The PDK used here is IHP SG13G2 with a modified .lib file: the timing, capacitance and power values were changed, while the .lef, .gds and wire RC files are unchanged. All results below are for the modified .lib, and differ from what the original PDK gives.

**config.mk**
```make
export PLATFORM = ihp-sg13g2
export DESIGN_NAME = regbus2axi4lite
export DESIGN_NICKNAME = d
export VERILOG_FILES = /design/src/rtl/regbus2axi4lite.sv
export SDC_FILE = /design/constraint.sdc
export NUM_CORES = 1
export LEC_CHECK = 0
export ABC_AREA = 1
export BUFFER_PORTS_ARGS = -buffer_cell sg13g2_buf_1
export CAP_MARGIN = 40
export CORE_UTILIZATION = 51
export CTS_CLUSTER_DIAMETER = 120
export DETAILED_ROUTE_END_ITERATION = 12
export LIB_FILES = /design/modified/sg13g2_stdcell_typ_1p20V_25C.lib
export MAX_ROUTING_LAYER = Metal4
export PLACE_DENSITY = 0.93
export SLEW_MARGIN = 0
export SYNTH_ARGS = -nofsm -noshare
export SYNTH_HDL_FRONTEND = slang
export SYNTH_SLANG_ARGS = --single-unit
export TNS_END_PERCENT = 5
```
**constraint.sdc**
```tcl
create_clock -name clk -period 4.7 [get_ports clk]
set_input_delay 0.705 -clock clk [delete_from_list [all_inputs] [get_ports clk]]
set_output_delay 0.705 -clock clk [all_outputs]
set_load 0.03 [all_outputs]
```
**src/rtl/regbus2axi4lite.sv**
```systemverilog
// regbus to AXI4-Lite master bridge.
// Turns a single-beat regbus register access into one AXI4-Lite transaction,
// one access in flight at a time, with a per-state timeout that aborts a
// transaction whose slave never answers.
//
// state   | meaning
// --------+-----------------------------------------------------------
// IDLE    | no access in flight, accepts addr_valid
// WR_REQ  | AW and W offered; each channel drops after its own handshake
// WR_RESP | both write channels done, waiting for B with m_bready=1
// RD_REQ  | AR offered, waiting for m_arready
// RD_RESP | AR done, waiting for R with m_rready=1
module regbus2axi4lite #(
    parameter int                ADDR_W         = 32,
    parameter int                DATA_W         = 32,
    parameter int                TIMEOUT_CYCLES = 1024,
    parameter logic [DATA_W-1:0] ERR_RDATA      = 'hDEADBEEF
) (
    input  logic                clk,
    input  logic                rst,
    input  logic                addr_valid,
    input  logic                reg_write,
    input  logic [ADDR_W-1:0]   reg_addr,
    input  logic [DATA_W-1:0]   reg_wdata,
    output logic [DATA_W-1:0]   reg_rdata,
    output logic                reg_ready,
    output logic                reg_err,
    output logic                reg_busy,
    output logic                drop_err,
    output logic [ADDR_W-1:0]   m_awaddr,
    output logic [2:0]          m_awprot,
    output logic                m_awvalid,
    input  logic                m_awready,
    output logic [DATA_W-1:0]   m_wdata,
    output logic [DATA_W/8-1:0] m_wstrb,
    output logic                m_wvalid,
    input  logic                m_wready,
    input  logic [1:0]          m_bresp,
    input  logic                m_bvalid,
    output logic                m_bready,
    output logic [ADDR_W-1:0]   m_araddr,
    output logic [2:0]          m_arprot,
    output logic                m_arvalid,
    input  logic                m_arready,
    input  logic [DATA_W-1:0]   m_rdata,
    input  logic [1:0]          m_rresp,
    input  logic                m_rvalid,
    output logic                m_rready
);

    // Counter only has to reach TIMEOUT_CYCLES-1; a disabled timeout keeps one bit.
    localparam int CNT_W   = (TIMEOUT_CYCLES > 1) ? $clog2(TIMEOUT_CYCLES) : 1;
    localparam int TO_LAST = (TIMEOUT_CYCLES > 0) ? TIMEOUT_CYCLES - 1 : 0;

    typedef enum logic [2:0] {
        IDLE,
        WR_REQ,
        WR_RESP,
        RD_REQ,
        RD_RESP
    } state_t;

    state_t             state, state_nxt;
    logic [CNT_W-1:0]   cnt, cnt_nxt;
    logic               timeout_hit;
    logic               abort;
    logic               awvalid_nxt, wvalid_nxt, bready_nxt, arvalid_nxt, rready_nxt;
    logic [ADDR_W-1:0]  awaddr_nxt, araddr_nxt;
    logic [DATA_W-1:0]  wdata_nxt, rdata_nxt;
    logic               ready_nxt, err_nxt;

    // Protection is always unprivileged/secure/data; every write is full width.
    assign m_awprot = 3'b000;
    assign m_arprot = 3'b000;
    assign m_wstrb  = '1;

    // Last busy cycle of the current state when the timeout is enabled.
    assign timeout_hit = (TIMEOUT_CYCLES != 0) && (cnt == CNT_W'(TO_LAST));

    // Next state and next value of every registered output.
    always_comb begin
        state_nxt   = state;
        cnt_nxt     = cnt;
        awvalid_nxt = m_awvalid;
        wvalid_nxt  = m_wvalid;
        bready_nxt  = m_bready;
        arvalid_nxt = m_arvalid;
        rready_nxt  = m_rready;
        awaddr_nxt  = m_awaddr;
        araddr_nxt  = m_araddr;
        wdata_nxt   = m_wdata;
        rdata_nxt   = reg_rdata;
        ready_nxt   = 1'b0;
        err_nxt     = 1'b0;
        abort       = 1'b0;
        case (state)
            IDLE: begin
                cnt_nxt = '0;
                if (addr_valid) begin
                    if (reg_write) begin
                        state_nxt   = WR_REQ;
                        awvalid_nxt = 1'b1;
                        wvalid_nxt  = 1'b1;
                        awaddr_nxt  = reg_addr;
                        wdata_nxt   = reg_wdata;
                    end else begin
                        state_nxt   = RD_REQ;
                        arvalid_nxt = 1'b1;
                        araddr_nxt  = reg_addr;
                    end
                end
            end
            WR_REQ: begin
                cnt_nxt = cnt + CNT_W'(1);
                if (m_awvalid && m_awready) awvalid_nxt = 1'b0;
                if (m_wvalid && m_wready)   wvalid_nxt  = 1'b0;
                if (!awvalid_nxt && !wvalid_nxt) begin
                    state_nxt  = WR_RESP;
                    bready_nxt = 1'b1;
                    cnt_nxt    = '0;
                end else if (timeout_hit) begin
                    abort = 1'b1;
                end
            end
            WR_RESP: begin
                cnt_nxt = cnt + CNT_W'(1);
                if (m_bvalid && m_bready) begin
                    state_nxt  = IDLE;
                    bready_nxt = 1'b0;
                    ready_nxt  = 1'b1;
                    err_nxt    = (m_bresp != 2'b00);
                    rdata_nxt  = '0;
                end else if (timeout_hit) begin
                    abort = 1'b1;
                end
            end
            RD_REQ: begin
                cnt_nxt = cnt + CNT_W'(1);
                if (m_arvalid && m_arready) begin
                    state_nxt   = RD_RESP;
                    arvalid_nxt = 1'b0;
                    rready_nxt  = 1'b1;
                    cnt_nxt     = '0;
                end else if (timeout_hit) begin
                    abort = 1'b1;
                end
            end
            RD_RESP: begin
                cnt_nxt = cnt + CNT_W'(1);
                if (m_rvalid && m_rready) begin
                    state_nxt  = IDLE;
                    rready_nxt = 1'b0;
                    ready_nxt  = 1'b1;
                    err_nxt    = (m_rresp != 2'b00);
                    rdata_nxt  = (m_rresp == 2'b00) ? m_rdata : ERR_RDATA;
                end else if (timeout_hit) begin
                    abort = 1'b1;
                end
            end
            default: begin
                state_nxt = IDLE;
            end
        endcase
        // Abort withdraws every handshake signal so a late response lands nowhere.
        if (abort) begin
            state_nxt   = IDLE;
            awvalid_nxt = 1'b0;
            wvalid_nxt  = 1'b0;
            bready_nxt  = 1'b0;
            arvalid_nxt = 1'b0;
            rready_nxt  = 1'b0;
            cnt_nxt     = '0;
            ready_nxt   = 1'b1;
            err_nxt     = 1'b1;
            rdata_nxt   = ERR_RDATA;
        end
    end

    // State, timer and all outputs registered together.
    always_ff @(posedge clk or posedge rst) begin
        if (rst) begin
            state     <= IDLE;
            cnt       <= '0;
            m_awvalid <= 1'b0;
            m_wvalid  <= 1'b0;
            m_bready  <= 1'b0;
            m_arvalid <= 1'b0;
            m_rready  <= 1'b0;
            m_awaddr  <= '0;
            m_araddr  <= '0;
            m_wdata   <= '0;
            reg_rdata <= '0;
            reg_ready <= 1'b0;
            reg_err   <= 1'b0;
            reg_busy  <= 1'b0;
            drop_err  <= 1'b0;
        end else begin
            state     <= state_nxt;
            cnt       <= cnt_nxt;
            m_awvalid <= awvalid_nxt;
            m_wvalid  <= wvalid_nxt;
            m_bready  <= bready_nxt;
            m_arvalid <= arvalid_nxt;
            m_rready  <= rready_nxt;
            m_awaddr  <= awaddr_nxt;
            m_araddr  <= araddr_nxt;
            m_wdata   <= wdata_nxt;
            reg_rdata <= rdata_nxt;
            reg_ready <= ready_nxt;
            reg_err   <= err_nxt;
            reg_busy  <= (state_nxt != IDLE);
            drop_err  <= addr_valid && (state != IDLE);
        end
    end

endmodule

```
**ihp-sg13g2_excerpts/config.mk**
```make
# From ihp-sg13g2/config.mk (excerpt)
# A value set with ?= is a default, which the design's own settings replace.
export DONT_USE_CELLS += \
sg13g2_lgcp_1 \
sg13g2_sighold \
sg13g2_slgcp_1 \
sg13g2_dfrbp_2
export IO_PLACER_V ?= Metal2
export IO_PLACER_H ?= Metal3
export CORE_MARGIN ?= 17.5
export PLACE_DENSITY ?= 0.65
export MIN_ROUTING_LAYER    ?= Metal2
export MAX_ROUTING_LAYER    ?= Metal5
```
**ihp-sg13g2_excerpts/tech.lef**
```lef
# From ihp-sg13g2/lef/sg13g2_tech.lef (excerpt)
LAYER Metal2
  TYPE ROUTING ;
  DIRECTION VERTICAL ;
  PITCH 0.48 ;
  WIDTH 0.20 ;
END Metal2
LAYER Metal3
  TYPE ROUTING ;
  DIRECTION HORIZONTAL ;
  PITCH 0.42 ;
  WIDTH 0.20 ;
END Metal3
LAYER Metal4
  TYPE ROUTING ;
  DIRECTION VERTICAL ;
  PITCH 0.48 ;
  WIDTH 0.20 ;
END Metal4
LAYER Metal5
  TYPE ROUTING ;
  DIRECTION HORIZONTAL ;
  PITCH 0.42 ;
  WIDTH 0.20 ;
END Metal5
# From ihp-sg13g2/lef/sg13g2_stdcell.lef (excerpt)
SITE CoreSite
  CLASS CORE ;
  SIZE 0.48 BY 3.78 ;
END CoreSite
```
**ihp-sg13g2_excerpts/setRC.tcl**
```tcl
# From ihp-sg13g2/setRC.tcl (excerpt)
# kohm/um and pF/um, for estimates until the routed wires are extracted.
set_layer_rc -layer Metal2 -resistance 2.53519E-03 -capacitance 1.69121E-04
set_layer_rc -layer Metal3 -resistance 1.54329E-03 -capacitance 1.82832E-04
set_layer_rc -layer Metal4 -resistance 6.31424E-04 -capacitance 1.66454E-04
set_layer_rc -layer Metal5 -resistance 6.84051E-04 -capacitance 8.57431E-05
set_wire_rc -signal -resistance 2.07259E-03 -capacitance 1.73072E-04
set_wire_rc -clock -resistance 2.48603E-03 -capacitance 1.44812E-04
```
**ihp-sg13g2_excerpts/modified/cells.lib**
```liberty
/* modified .lib (not the original values) */
/* Excerpt of the modified library that the flow read. It holds, for a selection of cell families,
   the type with the most total area after synthesis (run 1). Some cells of the worst setup path
   after synthesis (run 1) are included. Some of that path's arcs have their delay table, with only
   the index points near the path's slews and loads. Further tables are examples, with their first
   few index points only. Everything else is left out. */
/* /design/modified/sg13g2_stdcell_typ_1p20V_25C.lib (modified) */
library (sg13g2_stdcell_typ_1p20V_25C) {
  delay_model : table_lookup;
  capacitive_load_unit (1,pf);
  leakage_power_unit : "1pW";
  time_unit : "1ns";
  voltage_unit : "1V";
  nom_voltage : 1.2;
  power_lut_template (POWER_7x7ds1) {
    variable_1 : input_transition_time;
    variable_2 : total_output_net_capacitance;
  }
  lu_table_template (TIMING_DELAY_7x7ds1) {
    variable_1 : input_net_transition;
    variable_2 : total_output_net_capacitance;
  }
  power_lut_template (passive_POWER_7x1ds1) {
    variable_1 : input_transition_time;
  }
  cell (sg13g2_a21oi_1) {
    area : 9.072;
    cell_leakage_power : 148.82;
    pin (Y) {
      direction : "output";
      function : "!((A1*A2)+B1)";
      max_capacitance : 0.3;
    }
    pin (A1) {
      direction : "input";
      capacitance : 0.00310434;
      rise_capacitance : 0.0030755;
      fall_capacitance : 0.00313318;
    }
    pin (A2) {
      direction : "input";
      capacitance : 0.00314097;
      rise_capacitance : 0.00318869;
      fall_capacitance : 0.00309325;
    }
    pin (B1) {
      direction : "input";
      capacitance : 0.00296464;
      rise_capacitance : 0.00303726;
      fall_capacitance : 0.00289202;
    }
  }
  cell (sg13g2_a21oi_2) {
    area : 14.5152;
    pin (Y) {
      direction : "output";
      function : "!((A1*A2)+B1)";
      max_capacitance : 0.6;
      timing () {
        related_pin : "A1";
        timing_sense : negative_unate;
        timing_type : combinational;
        cell_fall (TIMING_DELAY_7x7ds1) {
          index_1 ("0.0966, 0.174");
          index_2 ("0.001, 0.0468");
          values ( \
            "0.0439695, 0.121205", \
            "0.0556591, 0.146617" \
          );
        }
      }
    }
    pin (A1) {
      direction : "input";
      capacitance : 0.00598743;
      rise_capacitance : 0.00593085;
      fall_capacitance : 0.006044;
    }
    pin (A2) {
      direction : "input";
      capacitance : 0.00626269;
      rise_capacitance : 0.0063565;
      fall_capacitance : 0.00616888;
    }
    pin (B1) {
      direction : "input";
      capacitance : 0.00580931;
      rise_capacitance : 0.0059551;
      fall_capacitance : 0.00566352;
    }
  }
  cell (sg13g2_and2_1) {
    area : 9.072;
    cell_leakage_power : 144.491;
    pin (X) {
      direction : "output";
      function : "(A*B)";
      max_capacitance : 0.3;
      timing () {
        related_pin : "B";
        timing_sense : positive_unate;
        timing_type : combinational;
        cell_rise (TIMING_DELAY_7x7ds1) {
          index_1 ("0.0186, 0.0966, 0.174");
          index_2 ("0.001, 0.0234");
          values ( \
            "0.0446446, 0.0880154", \
            "0.0641227, 0.107991", \
            "0.0774018, 0.122025" \
          );
        }
      }
    }
    pin (A) {
      direction : "input";
      capacitance : 0.0032799;
      rise_capacitance : 0.00328224;
      fall_capacitance : 0.00327755;
    }
    pin (B) {
      direction : "input";
      capacitance : 0.00327159;
      rise_capacitance : 0.00334045;
      fall_capacitance : 0.00320273;
    }
  }
  cell (sg13g2_buf_1) {
    area : 7.2576;
    cell_leakage_power : 108.111;
    pin (X) {
      direction : "output";
      function : "A";
      max_capacitance : 0.3;
    }
    pin (A) {
      direction : "input";
      capacitance : 0.0026708;
      rise_capacitance : 0.00270542;
      fall_capacitance : 0.00263618;
    }
  }
  cell (sg13g2_buf_8) {
    area : 23.5872;
    pin (X) {
      direction : "output";
      function : "A";
      max_capacitance : 2.4;
      timing () {
        related_pin : "A";
        timing_sense : positive_unate;
        timing_type : combinational;
        cell_fall (TIMING_DELAY_7x7ds1) {
          index_1 ("0.0186, 0.0966");
          index_2 ("0.001, 0.1872, 0.312");
          values ( \
            "0.0485414, 0.0990097, 0.126513", \
            "0.0771525, 0.128552, 0.156101" \
          );
        }
      }
    }
    pin (A) {
      direction : "input";
      capacitance : 0.0101076;
      rise_capacitance : 0.0102764;
      fall_capacitance : 0.00993881;
    }
  }
  cell (sg13g2_dfrbpq_1) {
    area : 48.9888;
    cell_leakage_power : 745.353;
    pin (Q) {
      direction : "output";
      function : "IQ";
      max_capacitance : 0.3;
      timing () {
        related_pin : "CLK";
        timing_sense : non_unate;
        timing_type : rising_edge;
        cell_rise (TIMING_DELAY_7x7ds1) {
          index_1 ("0.0186, 0.0966");
          index_2 ("0.001, 0.0234, 0.039");
          values ( \
            "0.109418, 0.155089, 0.18541", \
            "0.135718, 0.181791, 0.212194" \
          );
        }
      }
    }
    pin (CLK) {
      direction : "input";
      capacitance : 0.00357289;
      rise_capacitance : 0.00383046;
      fall_capacitance : 0.00327238;
      internal_power () {
        rise_power (passive_POWER_7x1ds1) {
          index_1 ("0.0186, 0.0966, 0.174");
          values ( \
            "0.0140294, 0.0135388, 0.0135724" \
          );
        }
      }
    }
    pin (D) {
      direction : "input";
      capacitance : 0.00183131;
      rise_capacitance : 0.00181829;
      fall_capacitance : 0.00184434;
    }
    pin (RESET_B) {
      direction : "input";
      capacitance : 0.00656179;
      rise_capacitance : 0.0065746;
      fall_capacitance : 0.00655111;
    }
    ff (IQ,IQN) {
      clear : "RESET_B'";
      clocked_on : "CLK";
      next_state : "D";
    }
  }
  cell (sg13g2_inv_1) {
    area : 5.4432;
    cell_leakage_power : 107.735;
    pin (Y) {
      direction : "output";
      function : "!(A)";
      max_capacitance : 0.3;
      timing () {
        related_pin : "A";
        timing_sense : negative_unate;
        timing_type : combinational;
        cell_rise (TIMING_DELAY_7x7ds1) {
          index_1 ("0.0186, 0.0966, 0.174");
          index_2 ("0.001, 0.0234, 0.039");
          values ( \
            "0.0189195, 0.0781051, 0.117886", \
            "0.0366467, 0.117189, 0.158555", \
            "0.0455026, 0.148148, 0.194338" \
          );
        }
      }
    }
    pin (A) {
      direction : "input";
      capacitance : 0.00352696;
      rise_capacitance : 0.00359062;
      fall_capacitance : 0.00346332;
    }
  }
  cell (sg13g2_mux2_1) {
    area : 18.144;
    cell_leakage_power : 411.386;
    pin (X) {
      direction : "output";
      function : "(!S*A0)+(S*A1)";
      max_capacitance : 0.3;
      timing () {
        related_pin : "A0";
        timing_sense : positive_unate;
        timing_type : combinational;
        cell_rise (TIMING_DELAY_7x7ds1) {
          index_1 ("0.0186, 0.0966");
          index_2 ("0.001, 0.0234, 0.039");
          values ( \
            "0.0513233, 0.0972002, 0.126037", \
            "0.0743939, 0.120487, 0.149386" \
          );
        }
      }
    }
    pin (A0) {
      direction : "input";
      capacitance : 0.00255811;
      rise_capacitance : 0.00259717;
      fall_capacitance : 0.00251903;
    }
    pin (A1) {
      direction : "input";
      capacitance : 0.00265384;
      rise_capacitance : 0.00269275;
      fall_capacitance : 0.00261493;
    }
    pin (S) {
      direction : "input";
      capacitance : 0.00464629;
      rise_capacitance : 0.00468886;
      fall_capacitance : 0.00460371;
    }
  }
  cell (sg13g2_nand2_1) {
    area : 7.2576;
    cell_leakage_power : 108.869;
    pin (Y) {
      direction : "output";
      function : "!(A*B)";
      max_capacitance : 0.3;
      timing () {
        related_pin : "A";
        timing_sense : negative_unate;
        timing_type : combinational;
        cell_rise (TIMING_DELAY_7x7ds1) {
          index_1 ("0.0186, 0.0966");
          index_2 ("0.001, 0.0234, 0.039");
          values ( \
            "0.0197647, 0.0755685, 0.113184", \
            "0.0380239, 0.112676, 0.151633" \
          );
        }
      }
    }
    pin (A) {
      direction : "input";
      capacitance : 0.00360741;
      rise_capacitance : 0.00365955;
      fall_capacitance : 0.00355528;
    }
    pin (B) {
      direction : "input";
      capacitance : 0.00372265;
      rise_capacitance : 0.00387004;
      fall_capacitance : 0.00357525;
    }
  }
  cell (sg13g2_nor2_1) {
    area : 7.2576;
    cell_leakage_power : 125.214;
    pin (Y) {
      direction : "output";
      function : "!(A+B)";
      max_capacitance : 0.3;
      internal_power () {
        related_pin : "B";
        rise_power (POWER_7x7ds1) {
          index_1 ("0.0186, 0.0966, 0.174");
          index_2 ("0.001, 0.0234");
          values ( \
            "0.00435847, 0.00517368", \
            "0.00419571, 0.00467945", \
            "0.00449637, 0.0046363" \
          );
        }
      }
    }
    pin (A) {
      direction : "input";
      capacitance : 0.00291905;
      rise_capacitance : 0.00289169;
      fall_capacitance : 0.00294641;
    }
    pin (B) {
      direction : "input";
      capacitance : 0.0028023;
      rise_capacitance : 0.00287306;
      fall_capacitance : 0.00273153;
    }
  }
  cell (sg13g2_nor2_2) {
    area : 10.8864;
    pin (Y) {
      direction : "output";
      function : "!(A+B)";
      max_capacitance : 0.3;
      timing () {
        related_pin : "A";
        timing_sense : negative_unate;
        timing_type : combinational;
        cell_fall (TIMING_DELAY_7x7ds1) {
          index_1 ("0.0186, 0.0966");
          index_2 ("0.001, 0.0234");
          values ( \
            "0.015842, 0.0340473", \
            "0.0327562, 0.0616172" \
          );
        }
      }
    }
    pin (A) {
      direction : "input";
      capacitance : 0.00557119;
      rise_capacitance : 0.0055273;
      fall_capacitance : 0.00561508;
    }
    pin (B) {
      direction : "input";
      capacitance : 0.00538015;
      rise_capacitance : 0.00552108;
      fall_capacitance : 0.00523921;
    }
  }
  cell (sg13g2_nor3_1) {
    area : 9.072;
    pin (Y) {
      direction : "output";
      function : "!(A+B+C)";
      max_capacitance : 0.3;
      timing () {
        related_pin : "B";
        timing_sense : negative_unate;
        timing_type : combinational;
        cell_fall (TIMING_DELAY_7x7ds1) {
          index_1 ("0.0186, 0.0966, 0.174");
          index_2 ("0.001, 0.0234");
          values ( \
            "0.0183313, 0.0514632", \
            "0.0372053, 0.082688", \
            "0.0478286, 0.106332" \
          );
        }
      }
    }
    pin (A) {
      direction : "input";
      capacitance : 0.00289054;
      rise_capacitance : 0.00285132;
      fall_capacitance : 0.00292975;
    }
    pin (B) {
      direction : "input";
      capacitance : 0.00290137;
      rise_capacitance : 0.00289214;
      fall_capacitance : 0.0029106;
    }
    pin (C) {
      direction : "input";
      capacitance : 0.00278281;
      rise_capacitance : 0.00285713;
      fall_capacitance : 0.00270849;
    }
  }
  cell (sg13g2_o21ai_1) {
    area : 9.072;
    cell_leakage_power : 216.554;
    pin (Y) {
      direction : "output";
      function : "!((A1+A2)*B1)";
      max_capacitance : 0.3;
      timing () {
        related_pin : "A1";
        timing_sense : negative_unate;
        timing_type : combinational;
        cell_rise (TIMING_DELAY_7x7ds1) {
          index_1 ("0.0186, 0.0966");
          index_2 ("0.001, 0.0234, 0.039");
          values ( \
            "0.0421101, 0.140885, 0.20852", \
            "0.0600694, 0.1613, 0.229113" \
          );
        }
      }
      internal_power () {
        related_pin : "B1";
        rise_power (POWER_7x7ds1) {
          index_1 ("0.0186, 0.0966, 0.174");
          index_2 ("0.001, 0.0234, 0.039");
          values ( \
            "0.00264099, 0.00344187, 0.00342998", \
            "0.00240182, 0.0030738, 0.00313457", \
            "0.00263305, 0.00284822, 0.00306086" \
          );
        }
      }
    }
    pin (A1) {
      direction : "input";
      capacitance : 0.00337155;
      rise_capacitance : 0.00346418;
      fall_capacitance : 0.00327892;
    }
    pin (A2) {
      direction : "input";
      capacitance : 0.0033406;
      rise_capacitance : 0.00352754;
      fall_capacitance : 0.00315366;
    }
    pin (B1) {
      direction : "input";
      capacitance : 0.00320963;
      rise_capacitance : 0.00329962;
      fall_capacitance : 0.00311964;
    }
  }
  cell (sg13g2_tiehi) {
    area : 7.2576;
    cell_leakage_power : 74.9053;
    pin (L_HI) {
      direction : "output";
      function : "1";
    }
  }
}
```
# results with the modified .lib
Yosys cells after proc, flatten, opt, wreduce, memory -nomap -nowiden
Index checks and enable logic that the tools add are counted.
{"block": "word_totals", "elab_cells": 112, "ff_bits": 150, "in_bits": 109, "out_inout_bits": 147}
{"block": "classes", "reduce_logical": 29, "bitwise_logic": 1, "addsub": 1, "n_eq_ne": 12, "muxes": 54}
{"op": "$mux 32", "count": 4}
{"op": "$pmux 32 s2", "count": 1}
{"op": "$pmux 10 s4", "count": 1}
{"op": "$mux 10", "count": 3}
{"op": "$mux 1", "count": 29}
{"op": "$ne 3x3->1 const B", "count": 7}
{"op": "$reduce_bool 3->1", "count": 7}
{"op": "$mux 3", "count": 6}
{"op": "$reduce_and 3->1", "count": 6}
{"op": "$pmux 3 s5", "count": 1}
{"op": "$pmux 1 s2", "count": 7}
{"op": "$add 10x1->10 const B", "count": 1}
{"op": "$eq 10x10->1 const B", "count": 1}
{"op": "$logic_and 1x1->1", "count": 7}
{"op": "$eq 3x2->1 const B", "count": 2}
{"op": "$reduce_bool 5->1", "count": 1}
{"op": "$pmux 1 s4", "count": 1}
{"op": "$reduce_and 4->1", "count": 1}
{"op": "$reduce_bool 2->1", "count": 2}
{"op": "$eq 3x1->1 const B", "count": 1}
{"op": "$eq 3x3->1 const B", "count": 1}
{"op": "$logic_not 3->1", "count": 1}
{"op": "$logic_not 1->1", "count": 2}
{"op": "$logic_not 2->1", "count": 1}
{"op": "3 further kinds", "count": 3}

Logic depth before layout (Yosys ltp)
Gate-level depths: netlist (run 1).
{"block": "depth", "depth_word": 9, "ltp_mapped": 13, "ltp_nobuf": 10}

Worst setup path after synthesis (run 1)
OpenSTA, ideal clock, no wires.
{"block": "synth_timing", "path_type": "input-to-reg", "startpoint": "in m_arready", "endpoint": "reg reg_rdata[14]", "t_required_ns": 4.619, "slack_ns": 3.307, "arrival_ns": 1.312, "setup_time_ns": 0.081, "cell_stages": 11, "n_path_buf": 3, "path_cell_list": "and2_1 -> nor3_1 -> nor2_1 -> a21oi_2 -> nor3_1 -> buf_4 -> nor2b_2 -> buf_8 -> buf_8 -> nor2b_1 -> nor2_2"}
{"block": "synth_via", "elab_chain_len": 5, "elab_cells_between_ends": 8, "cone_classes": "eq/ne (2); mux (3); reduce/logical (3)"}
{"element": "start, declared", "line_no": "44", "text": "input logic m_arready,"}
{"element": "$logic_and 1x1->1 (*)", "line_no": "139", "text": "if (m_arvalid && m_arready) begin"}
{"element": "$mux 1 (*)", "line_no": "139"}
{"element": "$pmux 1 s4 (*)", "line_no": "96", "text": "case (state)"}
{"element": "$ne 3x3->1 (no line) / $reduce_bool 3->1 (equally long branches)"}
{"element": "$reduce_and 3->1 (no line)"}
{"element": "end signal, assigned", "line_no": "208", "text": "reg_rdata <= rdata_nxt;"}
{"element": "end, declared", "line_no": "25", "text": "output logic [DATA_W-1:0] reg_rdata,"}
Every way passes the cells marked *; elsewhere a longest branch is shown, timed or not.
A chain may end at the register's enable or synchronous reset.

Cells and area after synthesis (run 1), for the excerpt's cell types
{"cell_type": "dfrbpq_1", "count": 150, "area_um2": 7348.3}
{"cell_type": "o21ai_1", "count": 82, "area_um2": 743.9}
{"cell_type": "nor2_1", "count": 85, "area_um2": 616.9}
{"cell_type": "mux2_1", "count": 32, "area_um2": 580.6}
{"cell_type": "inv_1", "count": 78, "area_um2": 424.6}
{"cell_type": "a21oi_1", "count": 43, "area_um2": 390.1}
{"cell_type": "nand2_1", "count": 53, "area_um2": 384.7}
{"cell_type": "nor3_1", "count": 39, "area_um2": 353.8}
{"cell_type": "buf_1", "count": 31, "area_um2": 225.0}
{"cell_type": "buf_8", "count": 5, "area_um2": 117.9}
{"cell_type": "nor2_2", "count": 8, "area_um2": 87.1}
{"cell_type": "and2_1", "count": 6, "area_um2": 54.4}
{"cell_type": "a21oi_2", "count": 1, "area_um2": 14.5}
{"cell_type": "tiehi", "count": 1, "area_um2": 7.3}
{"cell_type": "other types (11)", "count": 52, "area_um2": 499.0}
{"cell_type": "all cells", "count": 666, "area_um2": 11848.0}

Worst setup path after synthesis (run 1), arc by arc
OpenSTA, ideal clock, no wires.
{"block": "synth_launch", "path_type": "input-to-reg", "input_arrival_ns": 0.7050}
{"cell_type": "and2_1", "arc": "B->X", "edge_in_out": "rise->rise", "input_slew_ns": 0.0000, "output_load_pF": 0.0128, "cell_delay_ns": 0.0629, "out_arrival_ns": 0.7679}
{"cell_type": "nor3_1", "arc": "B->Y", "edge_in_out": "rise->fall", "input_slew_ns": 0.0418, "output_load_pF": 0.0059, "cell_delay_ns": 0.0320, "out_arrival_ns": 0.7998}
{"cell_type": "nor2_1", "arc": "A->Y", "edge_in_out": "fall->rise", "input_slew_ns": 0.0256, "output_load_pF": 0.0160, "cell_delay_ns": 0.0888, "out_arrival_ns": 0.8886}
{"cell_type": "a21oi_2", "arc": "A1->Y", "edge_in_out": "rise->fall", "input_slew_ns": 0.0994, "output_load_pF": 0.0111, "cell_delay_ns": 0.0616, "out_arrival_ns": 0.9502}
{"cell_type": "nor3_1", "arc": "C->Y", "edge_in_out": "fall->rise", "input_slew_ns": 0.0442, "output_load_pF": 0.0046, "cell_delay_ns": 0.0638, "out_arrival_ns": 1.0140}
{"cell_type": "buf_4", "arc": "A->X", "edge_in_out": "rise->rise", "input_slew_ns": 0.0667, "output_load_pF": 0.0290, "cell_delay_ns": 0.0921, "out_arrival_ns": 1.1062}
{"cell_type": "nor2b_2", "arc": "A->Y", "edge_in_out": "rise->fall", "input_slew_ns": 0.0364, "output_load_pF": 0.0099, "cell_delay_ns": 0.0245, "out_arrival_ns": 1.1307}
{"cell_type": "buf_8", "arc": "A->X", "edge_in_out": "fall->fall", "input_slew_ns": 0.0221, "output_load_pF": 0.0380, "cell_delay_ns": 0.0599, "out_arrival_ns": 1.1906}
{"cell_type": "buf_8", "arc": "A->X", "edge_in_out": "fall->fall", "input_slew_ns": 0.0230, "output_load_pF": 0.0273, "cell_delay_ns": 0.0573, "out_arrival_ns": 1.2478}
{"cell_type": "nor2b_1", "arc": "A->Y", "edge_in_out": "fall->rise", "input_slew_ns": 0.0200, "output_load_pF": 0.0055, "cell_delay_ns": 0.0419, "out_arrival_ns": 1.2898}
{"cell_type": "nor2_2", "arc": "A->Y", "edge_in_out": "rise->fall", "input_slew_ns": 0.0431, "output_load_pF": 0.0018, "cell_delay_ns": 0.0220, "out_arrival_ns": 1.3117}
{"block": "synth_path_end", "arrival_ns": 1.3117, "t_required_ns": 4.6191, "slack_ns": 3.3073}

# results with the modified .lib
==> results by group, run 1 <==
Drt
  • Drt pass-1 iters: 4
  • Drc violations: 0
  • Initial DRC count: 382
  • Wire per inst: 26.9 µm
  • Antenna viol nets, final: 0
  • Metal4 wire len: 953 µm
  • Routed wire length: 27000 µm
  • Metal3 WL: 10900 µm
  • DRT Metal2 WL: 15200 µm
  • Vias per cell: 5.65
  • DR vias: 5669

Synth
  • Top FF cell, synth: dfrbpq_1
  • Syn_area_per_cell: 17.8 µm²
  • Mapped Cells: 666
  • Post-synthesis sequential area ratio: 62.0%
  • Mapped cell area: 11800 µm²
  • Yosys cell types: 25
  • YS warnings: 1
  • Post-synthesis sequential element count: 150

Setup path
  • Critical Path End Type: async pin
  • Arrival time at the worst endpoint: 1.81 ns
  • Critical Path Stages: 7
  • Slowest Stage Delay on Critical Path: 0.22 ns
  • Crit path max fanout: 8
  • Crit-path cells: buf_1 > inv_1 > buf_1 > buf_1 > buf_1 > buf_1 > buf_1
  • Reg2reg path depth: 12
  • Worst path most repeated cell: buf_1
  • Type of origin of the critical path: input port
  • CP top delay family: buffers and inverters
  • WP buf/inv: 7
  • Required @ worst endpoint: 4.86 ns
  • Crit path max-delay cell type: buf_1
  • Setup CP Type: in2async

Cells and area
  • Share of cells above drive strength 1: 6.28%
  • Fillers: 1037
  • Final Core Density: 68.2%
  • Commonest non-fill, non-tap cell in the layout: buf_1
  • Area Overhead vs Synth: 29.2%
  • Most frequent cells in the layout: buf_1 (316), dfrbpq_1 (150), inv_1 (88), nor2_1 (85), o21ai_1 (82)
  • Post-layout nets: 1104
  • Ant diodes: 0

Hold path
  • Worst Hold Class: reg2reg
  • Worst hold stages: 2

Clock network
  • CTS tree: done
  • Root Buffer: buf_8
  • H-tree depth: 5
  • Clock Tree Buf Depth: 3
  • CTS sink count: 150
  • CTS buffer count: 49
  • Clk slew on worst S/H paths: 0.02 ns
  • Worst-Skew Late Latency: 0.29 ns
  • Cts hold-fix bufs: 0
  • Postcts setup bufs: 0
  • Resized Gates After CTS: 0

Floorplanning
  • Well-tap cell count: 0
  • FP Rows: 39
  • Die Y: 187 µm
  • Ports: 256
  • Initial core utilization: 52.8%
  • Core area: 22400 µm²
  • Die W: 187 µm
  • Die area: 35100 µm²

Place
  • Post-DP HPWL: 21200 µm
  • GP Congestion: 0.736
  • Port bufs: 245

Power and ir drop
  • Max IR drop VDD: 0.00548 V
  • Power Density: 504 nW/µm²
  • P_leak: 720 nW

STA
  • Fin crit period: 1.64 ns
  • Post-route clock period utilization: 35.0%
  • Hold Vio Cnt, Final: 0
  • Setup_tns: 0 ns
  • Worst-Margin Slew: 0.213 ns
  • Slew HR: 91.5%
  • Final slew viol count: 0
  • Achievable Freq: 0.609 GHz
  • RSZ-0062 raised after global routing: no
  • Setup-failing EPs final: 0
  • Max-fanout violation count: 1
  • Setup Skew: 0.00791 ns

Outcome
  • Outcome: finished, violations left
  • Failing checks: fanout limit

Global routing
  • Grt total ovfl: 0
  • Largest net degree at the start of global routing: 17
  • Vias in the first global route: 5766
  • Total GRT Usage: 14.1%
  • First-pass GRT wire length: 41800 µm
  • Initial antenna violation count: 0

Run
  • Maxcap violations: 0
[synth_stat cells, drive strengths merged, types with 4 or more instances]
cell,instances,area (µm²)
buf,46,450
inv,80,439
a21oi,44,405
nor2,93,704
nand2,55,406
nor3,39,354
nand3,4,36.3
nand2b,18,163
dfrbpq,150,7350
mux2,32,581
o21ai,82,744
nor2b,13,122
and2,6,54.4
[power breakdown]
part / internal, W / switching [W] / total, W
Clock: 0.00182 / 0.000513 / 0.00234
Combinational: 0.000833 / 0.00111 / 0.00195
Sequential: 0.00321 / 0.000224 / 0.00343
[through the flow]
step           total power, W  hold slack [ns]  std cells  cell area, µm²  setup slack, ns
4_1_cts               0.00774            0.203       1003           15300             3.05
3_3_place_gp          0.00532            0.195        944           13700             2.81
3_5_place_dp          0.00538            0.198        944           13700             2.76
5_1_grt               0.00796            0.207       1003           15300             2.94
2_1_floorplan         0.00478            0.192        674           11900            0.979
6_report              0.00771            0.202       1003           15300             3.06
[kinds of logic (layout without fill, tap and decap cells)]
family                 after synthesis  count (layout)  share of synthesized area [%]
AND/OR/NAND/NOR                    229             229                           15.6
flip-flops                         150             150                           62.0
AO/OA/AOI/OAI                      127             127                           9.82
buffers and inverters              126             455                           7.50
multiplexers                        32              32                           4.90
other                                2              10                          0.123
[metal layers]
layer	global-route usage [%]	share of wire, %	vias to the layer above
Metal1	-	-	2911
Metal3	14.5	40	152
Metal4	0.188	3.5	0
Metal5	-	0	-
Metal2	27.6	56	2606
[state kept, by name, summed over array words and instances (netlist names)]
register and flops:
m_arvalid 1, reg_rdata 32, reg_err 1, drop_err 1
m_bready 1, reg_busy 1, m_araddr 32, m_awaddr 32
cnt 10, m_awvalid 1, m_rready 1, state 3
reg_ready 1, m_wdata 32, m_wvalid 1
[worst register-to-register path: cells and delay by family (launching register included)]
| family | cells | stage delay, ns |
|---|---|---|
| buffers and inverters | 7 | 0.78 |
| AND/OR/NAND/NOR | 4 | 0.31 |
| flip-flops | 1 | 0.15 |
| AO/OA/AOI/OAI | 1 | 0.05 |
[worst paths after layout]
kind                                          start                         to  slack, ns
max                                             rst  reg_rdata[13]$_DFFE_PP0P_       3.06
min reg2reg                m_awaddr[18]$_DFFE_PP0P_   m_awaddr[18]$_DFFE_PP0P_       0.20
min in group asynchronous                       rst   m_araddr[27]$_DFFE_PP0P_       0.65
min                        m_awaddr[18]$_DFFE_PP0P_   m_awaddr[18]$_DFFE_PP0P_       0.20
max reg2reg                      state[2]$_DFF_PP0_   m_awaddr[19]$_DFFE_PP0P_       3.31
max in group clk                         addr_valid   m_awaddr[19]$_DFFE_PP0P_       3.09
[area by class of cell]
type / instances / area [µm²] / area share (%)
clock inverter: 10 / 54.4 / 0.356
inverter: 80 / 439 / 2.87
clock buffer: 49 / 1500 / 9.83
timing repair buffer: 316 / 2290 / 15.0
sequential: 150 / 7350 / 48.0
tie: 10 / 72.6 / 0.474
multi-input combinational: 388 / 3600 / 23.5
(Power assumes the default switching activity.)
==> inputs of run 2 (changes only) <==
==> constraint.sdc (replaced) <==
create_clock -name clk -period 1.6 [get_ports clk]
set_input_delay 0.24 -clock clk [delete_from_list [all_inputs] [get_ports clk]]
set_output_delay 0.24 -clock clk [all_outputs]
set_load 0.03 [all_outputs]
# results with the modified .lib
==> results by group, run 2 (synthesized netlist as in run 1, its figures left out) <==
Global routing
  • Grt total ovfl: 0
  • Vias in the first global route: 5802
  • Largest net degree at the start of global routing: 17
  • First-pass GRT wire length: 41300 µm
  • Total GRT Usage: 14.0%
  • Metal3 Resource Use GR: 14.2%
  • GR Util Metal4: 0.553%
  • Metal2 usage: 27.3%
  • Busiest grt layer: Metal2
  • Initial antenna violation count: 0

Drt
  • Routed wire length: 26800 µm
  • Antenna viol nets, final: 0
  • Wire per inst: 26.5 µm
  • DR vias: 5616
  • Drt pass-1 iters: 4
  • Drc violations: 0
  • Initial DRC count: 449
  • Vias per cell: 5.54

Clock network
  • H-tree depth: 5
  • Cts hold-fix bufs: 0
  • CTS sink count: 150
  • Clk slew on worst S/H paths: 0.02 ns
  • Postcts setup bufs: 0
  • CTS buffer count: 49
  • Clock Tree Buf Depth: 3
  • Worst-Skew Late Latency: 0.29 ns
  • Root Buffer: buf_8
  • CTS tree: done
  • Resized Gates After CTS: 0

Setup path
  • Setup CP Type: reg2reg
  • Type of origin of the critical path: flip-flop
  • Crit-path cells: nand2_2 > nor2_1 > nand3_1 > a21oi_2 > buf_1 > buf_1 > buf_1 > o21ai_1 > o21ai_1
  • Arrival time at the worst endpoint: 1.39 ns
  • WP buf/inv: 3
  • Critical Path End Type: flip-flop
  • CP top delay family: buffers and inverters
  • Worst path most repeated cell: buf_1
  • Required @ worst endpoint: 1.80 ns
  • Crit path max fanout: 8
  • Slowest Stage Delay on Critical Path: 0.18 ns
  • Crit path max-delay cell type: nand3_1

Cells and area
  • Share of cells above drive strength 1: 7.30%
  • Fillers: 987
  • Post-layout nets: 1115
  • Final Core Density: 68.8%
  • Area Overhead vs Synth: 30.2%
  • Ant diodes: 0
  • Commonest non-fill, non-tap cell in the layout: buf_1
  • Non-Filler Instances: 1014
  • Most frequent cells in the layout: buf_1 (317), dfrbpq_1 (150), inv_1 (87), nor2_1 (85), o21ai_1 (82)

STA
  • Achievable Freq: 0.842 GHz
  • Final slew viol count: 0
  • Fin crit period: 1.19 ns
  • RSZ-0062 raised after global routing: no
  • Setup_tns: 0 ns
  • Setup-failing EPs final: 0
  • WHS: 0.0817 ns
  • Setup Skew: 0.00599 ns
  • Slew HR: 86.0%
  • Worst-Margin Slew: 0.351 ns
  • Max-fanout violation count: 1
  • Post-route clock period utilization: 74.2%
  • Hold Vio Cnt, Final: 0

Floorplanning
  • Core area: 22400 µm²
  • Well-tap cell count: 0
  • Die W: 187 µm
  • Die Y: 187 µm
  • Initial core utilization: 52.8%
  • Ports: 256
  • Die area: 35100 µm²
  • FP Rows: 39

Outcome
  • Failing checks: fanout limit
  • Outcome: finished, violations left

Power and ir drop
  • Power Density: 1470 nW/µm²
  • P_leak: 720 nW
  • Max IR drop VDD: 0.0276 V
  • Total power: 0.0227 W

Run
  • Maxcap violations: 0

Place
  • Post-DP HPWL: 20900 µm
  • GP Congestion: 0.717
  • Cell Count Post-Placement: 955
  • Port bufs: 245

Hold path
  • Worst Hold Class: in2reg
==> run 2: worst paths after layout <==
kind                                                   to  cells after the start                 startpoint  slack, ns
worst max-delay path             reg_rdata[7]$_DFFE_PP0P_                      9         cnt[0]$_DFFE_PP0P_       0.41
worst min-delay path               m_wdata[2]$_DFFE_PP0P_                      2               reg_wdata[2]       0.08
worst max register to register   reg_rdata[7]$_DFFE_PP0P_                      9         cnt[0]$_DFFE_PP0P_       0.41
worst min register to register  reg_rdata[16]$_DFFE_PP0P_                      2  reg_rdata[16]$_DFFE_PP0P_       0.20
max in group asynchronous        m_awaddr[30]$_DFFE_PP0P_                      4                        rst       0.96
min in group asynchronous         m_awaddr[2]$_DFFE_PP0P_                      3                        rst       0.28
==> run 2: area by class of cell <==
type / count / area [µm²] / area share (%)
clock inverter: 10 / 54.4 / 0.353
sequential: 150 / 7350 / 47.6
clock buffer: 49 / 1500 / 9.75
timing repair buffer: 327 / 2410 / 15.6
multi-input combinational: 388 / 3600 / 23.3
inverter: 80 / 445 / 2.88
tie: 10 / 72.6 / 0.470
==> run 2: metrics by stage <==
stage               setup WS, ns  area (µm²)
floorplan                  0.478       11900
global placement           0.438       13900
global route               0.334       15400
detailed placement         0.379       13900
finish                     0.412       15400
CTS                        0.440       15400
==> run 2: worst reg2reg max path, stage by stage, from the launching register on <==
cell	delay, ns
dfrbpq_1	0.16
nand2_2	0.06
nor2_1	0.06
nand3_1	0.18
a21oi_2	0.13
buf_1	0.14
buf_1	0.14
buf_1	0.15
o21ai_1	0.06
o21ai_1	0.02
==> run 2: metal layers <==
layer	routed length, µm	vias up
Metal1	-	2942
Metal2	15300	2536
Metal3	10700	138
Metal4	929	0
Metal5	0	-
==> run 2: power breakdown <==
| group | switching [W] | internal, W |
|---|---|---|
| Clock | 0.00151 | 0.00535 |
| Combinational | 0.00330 | 0.00251 |
| Sequential | 0.000627 | 0.00942 |
| Total | 0.00544 | 0.0173 |
==> inputs of run 3 (changes only) <==
==> constraint.sdc (replaced) <==
create_clock -name clk -period 1.2 [get_ports clk]
set_input_delay 0.18 -clock clk [delete_from_list [all_inputs] [get_ports clk]]
set_output_delay 0.18 -clock clk [all_outputs]
set_load 0.03 [all_outputs]
# results with the modified .lib
==> results by group, run 3 (synthesized netlist as in run 1, its figures left out) <==
Cells and area
  • Post-layout nets: 1116
  • Register area: 7350 µm²
  • Ant diodes: 0
  • Area Overhead vs Synth: 30.9%
  • Fillers: 992
  • Most frequent cells in the layout: buf_1 (307), dfrbpq_1 (150), inv_1 (87), nor2_1 (85), o21ai_1 (82)
  • Multi-input gate area: 3600 µm²
  • Non-Filler Instances: 1015
  • Share of cells above drive strength 1: 8.28%
  • Commonest non-fill, non-tap cell in the layout: buf_1

Outcome
  • Outcome: finished, violations left
  • Failing checks: fanout limit

Setup path
  • Arrival time at the worst endpoint: 1.31 ns
  • Type of origin of the critical path: flip-flop
  • Setup CP Type: reg2reg
  • Required @ worst endpoint: 1.41 ns
  • Worst flop-to-flop path startpoint: state[0]$_DFF_PP0_
  • Critical Path Source: state[0]$_DFF_PP0_
  • Critical Path End Type: flip-flop
  • Reg2reg path depth: 11
  • Crit path max fanout: 8

Clock network
  • CTS sink count: 150
  • CTS buffer count: 49
  • Postcts setup bufs: 0
  • H-tree depth: 5
  • Worst-Skew Late Latency: 0.29 ns
  • Root Buffer: buf_8
  • CTS tree: done
  • Clk slew on worst S/H paths: 0.02 ns
  • Clock Tree Buf Depth: 3

Floorplanning
  • Die Y: 187 µm
  • FP Rows: 39
  • Initial core utilization: 52.8%
  • Die W: 187 µm
  • Die area: 35100 µm²
  • Ports: 256
  • Core area: 22400 µm²
  • Well-tap cell count: 0

STA
  • Post-route clock period utilization: 91.1%
  • Setup-failing EPs final: 0
  • Max-fanout violation count: 1
  • Final slew viol count: 0
  • Worst-Margin Slew: 0.228 ns
  • RSZ-0062 raised after global routing: no
  • Slew HR: 90.9%
  • Setup_tns: 0 ns
  • Hold Vio Cnt, Final: 0
  • Fin crit period: 1.09 ns
  • Achievable Freq: 0.915 GHz
  • Setup Skew: 0.00614 ns

Drt
  • Routed wire length: 27100 µm
  • Antenna viol nets, final: 0
  • Drc violations: 0
  • DR vias: 5705
  • Vias per cell: 5.62
  • Initial DRC count: 356
  • Drt pass-1 iters: 4
  • Wire per inst: 26.7 µm

Place
  • GP Congestion: 0.717
  • Post-DP HPWL: 21100 µm
  • Cell Count Post-Placement: 954
  • Port bufs: 245

Power and ir drop
  • Total power: 0.0304 W
  • Power Density: 1960 nW/µm²
  • Max IR drop VDD: 0.0688 V
  • P_leak: 716 nW

Run
  • Maxcap violations: 0

Global routing
  • Initial antenna violation count: 0
  • Vias in the first global route: 5775
  • First-pass GRT wire length: 41700 µm
  • Largest net degree at the start of global routing: 17
  • Total GRT Usage: 14.1%
  • Grt total ovfl: 0

Hold path
  • Hold path start: reg_wdata[17]
  • Worst hold stages: 2
  • Worst Hold Class: in2reg
-- run 3: per-layer routing --
layer | routed length [µm] | GRT usage (%)
Metal2 | 15500 | 28.2
Metal3 | 10800 | 14.1
Metal4 | 795 | 0.163
Metal5 | 0 | -
-- run 3: final timing paths --
check                           slack, ns                        end
worst max-delay path                 0.11   reg_rdata[4]$_DFFE_PP0P_
worst min-delay path                 0.02    m_wdata[17]$_DFFE_PP0P_
worst max register to register       0.11   reg_rdata[4]$_DFFE_PP0P_
worst min register to register       0.20  reg_rdata[21]$_DFFE_PP0P_
max in group asynchronous            0.70  reg_rdata[15]$_DFFE_PP0P_
min in group asynchronous            0.19         drop_err$_DFF_PP0_
-- run 3: cell type report --
cell class | instances | share of cell area, %
timing repair buffer | 328 | 16.0
sequential | 150 | 47.4
clock buffer | 49 | 9.70
inverter | 80 | 2.87
tie | 10 | 0.468
clock inverter | 10 | 0.351
multi-input combinational | 388 | 23.2
-- run 3: report_power, final --
| part | internal (W) | switching, W |
|---|---|---|
| clock network | 0.00714 | 0.00203 |
| registers | 0.0126 | 0.000824 |
| logic | 0.00340 | 0.00444 |
| total | 0.0231 | 0.00730 |
-- run 3: worst max-delay path, stage by stage, from the launching register on --
cell and delay [ns]:
dfrbpq_1 0.15, inv_1 0.06, nor2_1 0.07, nand2_1 0.10, nor2_1 0.07, nor2_1 0.06, a21oi_2 0.11, buf_1 0.16
buf_1 0.11, nor3_1 0.03, nor3_1 0.07, nor2_2 0.03
-- run 3: stage by stage --
stage | util [%] | hold slack [ns] | setup slack (ns) | area (µm²)
6_report | 69.1 | 0.0218 | 0.107 | 15500
5_1_grt | 69.1 | 0.000407 | 0.0225 | 15500
4_1_cts | 68.9 | 0.00258 | 0.104 | 15500
3_5_place_dp | 62.0 | 0.196 | 0.107 | 13900
3_3_place_gp | 62.0 | 0.194 | 0.191 | 13900
2_1_floorplan | - | 0.192 | 0.138 | 11900
-- run 3: timing repair --
item | CTS | global route
hold endpoints to repair | 0 | 2
setup endpoints to repair | 0 | 2
gates resized for setup | 0 | 2
hold buffers | 0 | 2
